`config.mk`:
```
export PLATFORM = ihp-sg13g2
export DESIGN_NAME = uart_rx
export DESIGN_NICKNAME = d
export VERILOG_FILES = /design/src/rtl/uart_rx.sv
export SDC_FILE = /design/constraint.sdc
export NUM_CORES = 1
export LEC_CHECK = 0
export BUFFER_PORTS_ARGS = -buffer_cell sg13g2_buf_4
export CORE_UTILIZATION = 41
export DETAILED_ROUTE_END_ITERATION = 7
export SYNTH_ARGS = -nofsm -noshare
export SYNTH_HDL_FRONTEND = slang
export SYNTH_SLANG_ARGS = --single-unit
```
`constraint.sdc`:
```
create_clock -name clk -period 1.44 [get_ports clk]
set_clock_uncertainty 0.1 [all_clocks]
set_input_delay 0.216 -clock clk [delete_from_list [all_inputs] [get_ports clk]]
set_output_delay 0.216 -clock clk [all_outputs]
set_load 0.05 [all_outputs]
```
`src/rtl/uart_rx.sv`:
```
// uart_rx -- UART receiver, receive-side counterpart of the UART transmitter
// wrapper. Recovers frames of the form: start bit, DATA_WIDTH data bits LSB
// first, optional parity bit, one stop bit. The line is oversampled at
// PRESCALE clocks per bit and each bit is sampled at mid-bit.
//
// Ports:
//   clk          system clock, rising edge
//   rst          synchronous active-high reset
//   rx_in        serial line (idles high, asynchronous to clk)
//   parity_en    1 = a parity bit follows the data bits (latched while idle)
//   parity_type  0 = even, 1 = odd parity (latched while idle)
//   data_out     last good (or parity-failed) byte
//   data_valid   one-cycle strobe, data_out holds a good frame
//   parity_error one-cycle strobe, parity mismatch
//   stop_error   one-cycle strobe, stop bit sampled low
//   busy         high while a frame is in progress
//
// Build option: define UART_RX_MAJORITY_EN to replace the single mid-bit
// sample with a 2-of-3 majority vote around mid-bit.
module uart_rx #(
  parameter int PRESCALE   = 8,
  parameter int DATA_WIDTH = 8
) (
  input  logic                  clk,
  input  logic                  rst,
  input  logic                  rx_in,
  input  logic                  parity_en,
  input  logic                  parity_type,
  output logic [DATA_WIDTH-1:0] data_out,
  output logic                  data_valid,
  output logic                  parity_error,
  output logic                  stop_error,
  output logic                  busy
);

  localparam int CW = $clog2(PRESCALE);
  localparam int BW = (DATA_WIDTH > 1) ? $clog2(DATA_WIDTH) : 1;
  localparam logic [CW-1:0] HALF_M1  = CW'(PRESCALE / 2 - 1);
  localparam logic [CW-1:0] BIT_END  = CW'(PRESCALE - 1);
  localparam logic [BW-1:0] LAST_BIT = BW'(DATA_WIDTH - 1);

  typedef enum logic [2:0] {IDLE, START, DATA, PARITY, STOP, DONE} state_e;

  state_e state_q, state_d;

  logic                  sync1_q, sync1_d;
  logic                  rx_s_q, rx_s_d;
  logic [1:0]            vld_q, vld_d;
  logic                  armed_q, armed_d;
  logic [CW-1:0]         cnt_q, cnt_d;
  logic [BW-1:0]         bit_q, bit_d;
  logic [DATA_WIDTH-1:0] shift_q, shift_d;
  logic                  par_en_q, par_en_d;
  logic                  par_type_q, par_type_d;
  logic                  par_err_q, par_err_d;
  logic                  stop_bit_q, stop_bit_d;
  logic [DATA_WIDTH-1:0] data_out_q, data_out_d;
  logic                  data_valid_q, data_valid_d;
  logic                  parity_error_q, parity_error_d;
  logic                  stop_error_q, stop_error_d;
  logic                  busy_q, busy_d;

  logic sample;
  logic half_tick;
  logic bit_tick;

  assign half_tick = (cnt_q == HALF_M1);
  assign bit_tick  = (cnt_q == BIT_END);

`ifdef UART_RX_MAJORITY_EN
  // The first synchronizer stage already holds the value rx_s will take on
  // the next cycle, so voting over {rx_prev, rx_s, sync1} centres the window
  // on the nominal sample point without adding latency.
  logic rx_prev_q;

  always_ff @(posedge clk) begin
    if (rst) rx_prev_q <= 1'b1;
    else     rx_prev_q <= rx_s_q;
  end

  assign sample = (rx_prev_q & rx_s_q) | (rx_prev_q & sync1_q) | (rx_s_q & sync1_q);
`else
  assign sample = rx_s_q;
`endif

  // State register
  always_ff @(posedge clk) begin
    if (rst) state_q <= IDLE;
    else     state_q <= state_d;
  end

  // Next-state logic
  always_comb begin
    state_d = state_q;
    case (state_q)
      IDLE:    if (armed_q && !rx_s_q) state_d = START;
      START:   if (half_tick) state_d = sample ? IDLE : DATA;
      DATA:    if (bit_tick && bit_q == LAST_BIT) state_d = par_en_q ? PARITY : STOP;
      PARITY:  if (bit_tick) state_d = STOP;
      STOP:    if (bit_tick) state_d = DONE;
      DONE:    state_d = IDLE;
      default: state_d = IDLE;
    endcase
  end

  // Datapath and registered outputs. vld tracks when rx_s first carries a
  // real line sample after reset, so the reset value of the synchronizer
  // cannot arm the receiver while the line is held low.
  always_comb begin
    sync1_d        = rx_in;
    rx_s_d         = sync1_q;
    vld_d          = {vld_q[0], 1'b1};
    armed_d        = armed_q | (vld_q[1] & rx_s_q);
    cnt_d          = cnt_q;
    bit_d          = bit_q;
    shift_d        = shift_q;
    par_en_d       = par_en_q;
    par_type_d     = par_type_q;
    par_err_d      = par_err_q;
    stop_bit_d     = stop_bit_q;
    data_out_d     = data_out_q;
    data_valid_d   = 1'b0;
    parity_error_d = 1'b0;
    stop_error_d   = 1'b0;

    case (state_q)
      IDLE: begin
        cnt_d      = '0;
        bit_d      = '0;
        par_err_d  = 1'b0;
        par_en_d   = parity_en;
        par_type_d = parity_type;
      end
      START: cnt_d = half_tick ? '0 : cnt_q + 1'b1;
      DATA: begin
        cnt_d = bit_tick ? '0 : cnt_q + 1'b1;
        if (bit_tick) begin
          shift_d = {sample, shift_q[DATA_WIDTH-1:1]};
          bit_d   = bit_q + 1'b1;
        end
      end
      PARITY: begin
        cnt_d = bit_tick ? '0 : cnt_q + 1'b1;
        if (bit_tick) par_err_d = sample ^ (^shift_q) ^ par_type_q;
      end
      STOP: begin
        cnt_d = bit_tick ? '0 : cnt_q + 1'b1;
        if (bit_tick) stop_bit_d = sample;
      end
      DONE: begin
        if (stop_bit_q) begin
          data_out_d = shift_q;
          if (par_err_q) parity_error_d = 1'b1;
          else           data_valid_d   = 1'b1;
        end else begin
          // A low stop bit may be a break; wait for the line to go high.
          stop_error_d = 1'b1;
          armed_d      = 1'b0;
        end
      end
      default: cnt_d = '0;
    endcase

    busy_d = (state_d != IDLE);
  end

  always_ff @(posedge clk) begin
    if (rst) begin
      sync1_q        <= 1'b1;
      rx_s_q         <= 1'b1;
      vld_q          <= '0;
      armed_q        <= 1'b0;
      cnt_q          <= '0;
      bit_q          <= '0;
      shift_q        <= '0;
      par_en_q       <= 1'b0;
      par_type_q     <= 1'b0;
      par_err_q      <= 1'b0;
      stop_bit_q     <= 1'b0;
      data_out_q     <= '0;
      data_valid_q   <= 1'b0;
      parity_error_q <= 1'b0;
      stop_error_q   <= 1'b0;
      busy_q         <= 1'b0;
    end else begin
      sync1_q        <= sync1_d;
      rx_s_q         <= rx_s_d;
      vld_q          <= vld_d;
      armed_q        <= armed_d;
      cnt_q          <= cnt_d;
      bit_q          <= bit_d;
      shift_q        <= shift_d;
      par_en_q       <= par_en_d;
      par_type_q     <= par_type_d;
      par_err_q      <= par_err_d;
      stop_bit_q     <= stop_bit_d;
      data_out_q     <= data_out_d;
      data_valid_q   <= data_valid_d;
      parity_error_q <= parity_error_d;
      stop_error_q   <= stop_error_d;
      busy_q         <= busy_d;
    end
  end

  assign data_out     = data_out_q;
  assign data_valid   = data_valid_q;
  assign parity_error = parity_error_q;
  assign stop_error   = stop_error_q;
  assign busy         = busy_q;

endmodule
```
==> reports/qor.csv <==
stage,metric,value,unit
run_status,status,"finished, final reports clean",
timing,final.hold.worst_slack,48.9,ps
layout,design.final.nets,279,
setup_path,critical_path.max_stage_delay,240,ps
timing,min_period_over_period,0.870,
clock_network,cts_max_level,3,
setup_path,reg2regPathDepth,6,
layout,area_taken_by_multi_input_logic_gates,1350,sq um
timing,drv_fanout,0,
placed_design,portBuffers,16,
clock_network,clockRootBuffer,sg13g2_buf_4,
power,sequentialPowerShare,0.727,
power,power.internal,1.70,mW
timing,rsz0062_at_grt,false,
setup_path,critical_path.reg2reg.startpoint,cnt_q[0],
clock_network,postCtsResizedCells,0,
timing,worstMarginPinSlew,302,ps
timing,final_hold_viol_count,0,
yosys,synth_sequential_area_ratio,0.550,
yosys,syn_avg_cell_area,16.6,sq um
floorplan,std_cell_rows,23,
setup_path,endpoint_kind,register,
floorplan,floorplan.tapcells,0,
hold_path,hp-class,input pin to register,
setup_path,nature_of_the_critical_path_startpoint,register,
layout,mostFrequentLayoutCell,sg13g2_nand2_1,
timing,achievable-frequency,798,MHz
grt,grt_pass1_vias,1462,
yosys,ys_ff_latch,38,
layout,synthToLayoutAreaGrowth,18.8,%
grt,antenna_found_initial,0,
setup_path,critPathRequiredTime,1440,ps
layout,final_cell_mix,"sg13g2_nand2_1 (51), sg13g2_dfrbpq_1 (38), sg13g2_tiehi (38)",
setup_path,timing.rr.end,shift_q[4],
setup_path,critical_path.endpoint,shift_q[4],
placed_design,dpl_cell_area,3880,sq um
layout,fillerInstances,473,
setup_path,crit_arrival,1250,ps
floorplan,starting_density,0.432,
layout,postLayoutCellArea,4020,sq um
power,power_density,496,nW/um^2
setup_path,crit_chain,nand3_1 -> buf_1 -> nor3_2 -> buf_1 -> nand2_1 -> a21oi_1,
clock_network,tritoncts_clock_tree,built,
clock_network,cts.repair_timing.setup_buffer_count,0,
grt,track_usage,0.0500,
route,drc_errors,0,
grt,grt_pass1_wl,8.52,mm
yosys,syn-cell-area,3390,sq um
floorplan,die_ht,126,um
power,worst_ir_drop_vdd,5.81,mV
timing,fin_crit,1250,ps
route,number_of_vias_in_the_routed_layout,1440,
yosys,syn-instance-count,204,
route,routed_wl,5.02,mm
yosys,number_of_distinct_library_cells_after_synthesis,30,
layout,layout-drive-gt1-share,0.109,
run,cap_violations,0,
placed_design,gp_routability_congestion,0.453,
layout,count_of_antenna_diodes_in_the_layout,0,
route,routedWlPerCell,18.3,um
clock_network,clk_pin_slew,50,ps
route,detailedRoute.firstIterationViolations,72,
clock_network,cts-root-to-sink-buffers,2,
setup_path,timing.reg2reg.setup_slack,190,ps
clock_network,clock_network_latency_to_the_later_pin_of_the_worst_skew_pair,230,ps
timing,drv_slew,0,
setup_path,crit_fanout,8,
placed_design,placedCellCount,263,
setup_path,crit_top_cell,sg13g2_buf_1,
setup_path,cp-startpoint,cnt_q[0],
setup_path,cp.depth,6,
route,final_antenna_net_count,0,
power,p_leak,252,nW
layout,final_cells,274,
grt,grt_start_max_net_pins,9,
floorplan,die_area,15800,sq um
floorplan,boundaryPins,17,
power,power.net_switching,0.293,mW
clock_network,clock_sinks,38,
clock_network,cts-buffers-inserted,9,
route,firstDrtPassIters,4,
setup_path,worst_path_dominant_cell_family,simple AND/OR/NAND/NOR gates,
setup_path,timing_worst_setup_path_type,register to register,
floorplan,floorplan.die.width,126,um
timing,slew_headroom,0.879,
floorplan,core_area,7850,sq um
clock_network,cts_hold_repair.buffers,0,
timing,setup_viol,0,
setup_path,critPathSlowestCell,sg13g2_dfrbpq_1,
layout,combined_flip_flop_and_latch_cell_area,1860,sq um
timing,setup_tns,0,ps
yosys,synthesis.yosys.warnings,1,
grt,globalRouteOverflowTotal,0,
power,pwr-share-clk,0.234,
route,detail_route.vias_per_cell,5.26,
setup_path,number_of_buffer_and_inverter_instances_along_the_worst_setup_path,2,
power,power.combinational.fraction,0.040,
placed_design,detailed_place_hpwl,3.83,mm
power,switching_share,0.147,
[stage by stage]
stage | worst slack (ps) | utilization | power, mW
after floorplan | 364 | - | 1.52
after global placement | 237 | 0.494 | 1.54
after detailed placement | 201 | 0.494 | 1.54
after CTS | 184 | 0.512 | 2.01
after global routing | 61.0 | 0.512 | 2.07
final | 187 | 0.512 | 1.99
[power by group through the flow]
stage	Combinational, mW	Clock (mW)	Sequential (mW)
global route	0.0905	0.535	1.45
detailed placement	0.0783	0	1.47
finish	0.0794	0.466	1.45
global placement	0.0784	0	1.47
CTS	0.0785	0.488	1.45
floorplan	0.0583	0	1.46
[final cells by class]
type / instances / share of cell area
flip-flops and latches: 38 / 0.463
tie cells: 38 / 0.0686
clock inverters: 2 / 0.00271
multi-input cells: 147 / 0.335
clock buffers: 9 / 0.0325
inverters: 7 / 0.00948
repair buffers: 33 / 0.0884
[synthesized netlist by cell type]
cell type	count	area, sq um
sg13g2_nand2_2	1	10.9
sg13g2_a22oi_1	2	21.7
sg13g2_xor2_1	2	29.0
sg13g2_xnor2_1	8	116
sg13g2_nor3_2	2	32.7
sg13g2_buf_4	2	29.0
sg13g2_a21o_1	1	12.7
sg13g2_nand2_1	51	370
sg13g2_buf_2	2	18.1
sg13g2_or3_1	1	12.7
sg13g2_nor2b_1	4	36.3
sg13g2_or4_1	1	14.5
sg13g2_o21ai_1	9	81.6
sg13g2_inv_1	7	38.1
sg13g2_a221oi_1	1	14.5
sg13g2_buf_1	5	36.3
sg13g2_nor3_1	8	72.6
sg13g2_dfrbpq_1	38	1860
sg13g2_nor2_2	1	10.9
sg13g2_or2_1	2	18.1
sg13g2_tiehi	1	7.26
sg13g2_buf_8	2	47.2
sg13g2_nand2b_1	2	18.1
sg13g2_a21oi_1	29	263
sg13g2_nor2_1	10	72.6
sg13g2_and3_1	2	25.4
sg13g2_and2_1	1	9.07
sg13g2_mux2_1	2	36.3
sg13g2_nand3_1	6	54.4
sg13g2_nand2b_2	1	14.5
[kinds of logic after synthesis]
kind of cell    share of synthesized area
compound gates                      0.116
xor+xnor                           0.0429
buf+inv                            0.0498
flops                               0.550
mux                                0.0107
other cells                       0.00214
simple gates                        0.228
[per-layer routing]
metal	wire length (um)	share of wire	GRT usage
Metal2	2590	0.52	0.125
Metal3	2360	0.47	0.0805
Metal4	58	0.012	0
Metal5	4	0.00080	0
[worst min path at each step]
stage                        start  endpoint  slack (ps)  cells past startpoint
after global routing           rst  bit_q[1]          30                      2
after CTS                      rst  bit_q[1]          40                      2
after detailed placement  vld_q[0]  vld_q[1]         150                      1
after global placement    vld_q[0]  vld_q[1]         150                      1
after floorplan           vld_q[0]  vld_q[1]         150                      1
final                          rst  bit_q[1]          50                      2
[flip-flops by register name, summed over array words and instances, names as in the netlist]
name	cells
armed_q	1
bit_q	3
busy	1
cnt_q	3
data_out	8
data_valid	1
par_en_q	1
par_err_q	1
par_type_q	1
parity_error	1
rx_s_d	1
rx_s_q	1
shift_q	8
state_q	3
stop_bit_q	1
stop_error	1
vld_q	2
(Power assumes the default switching activity.)
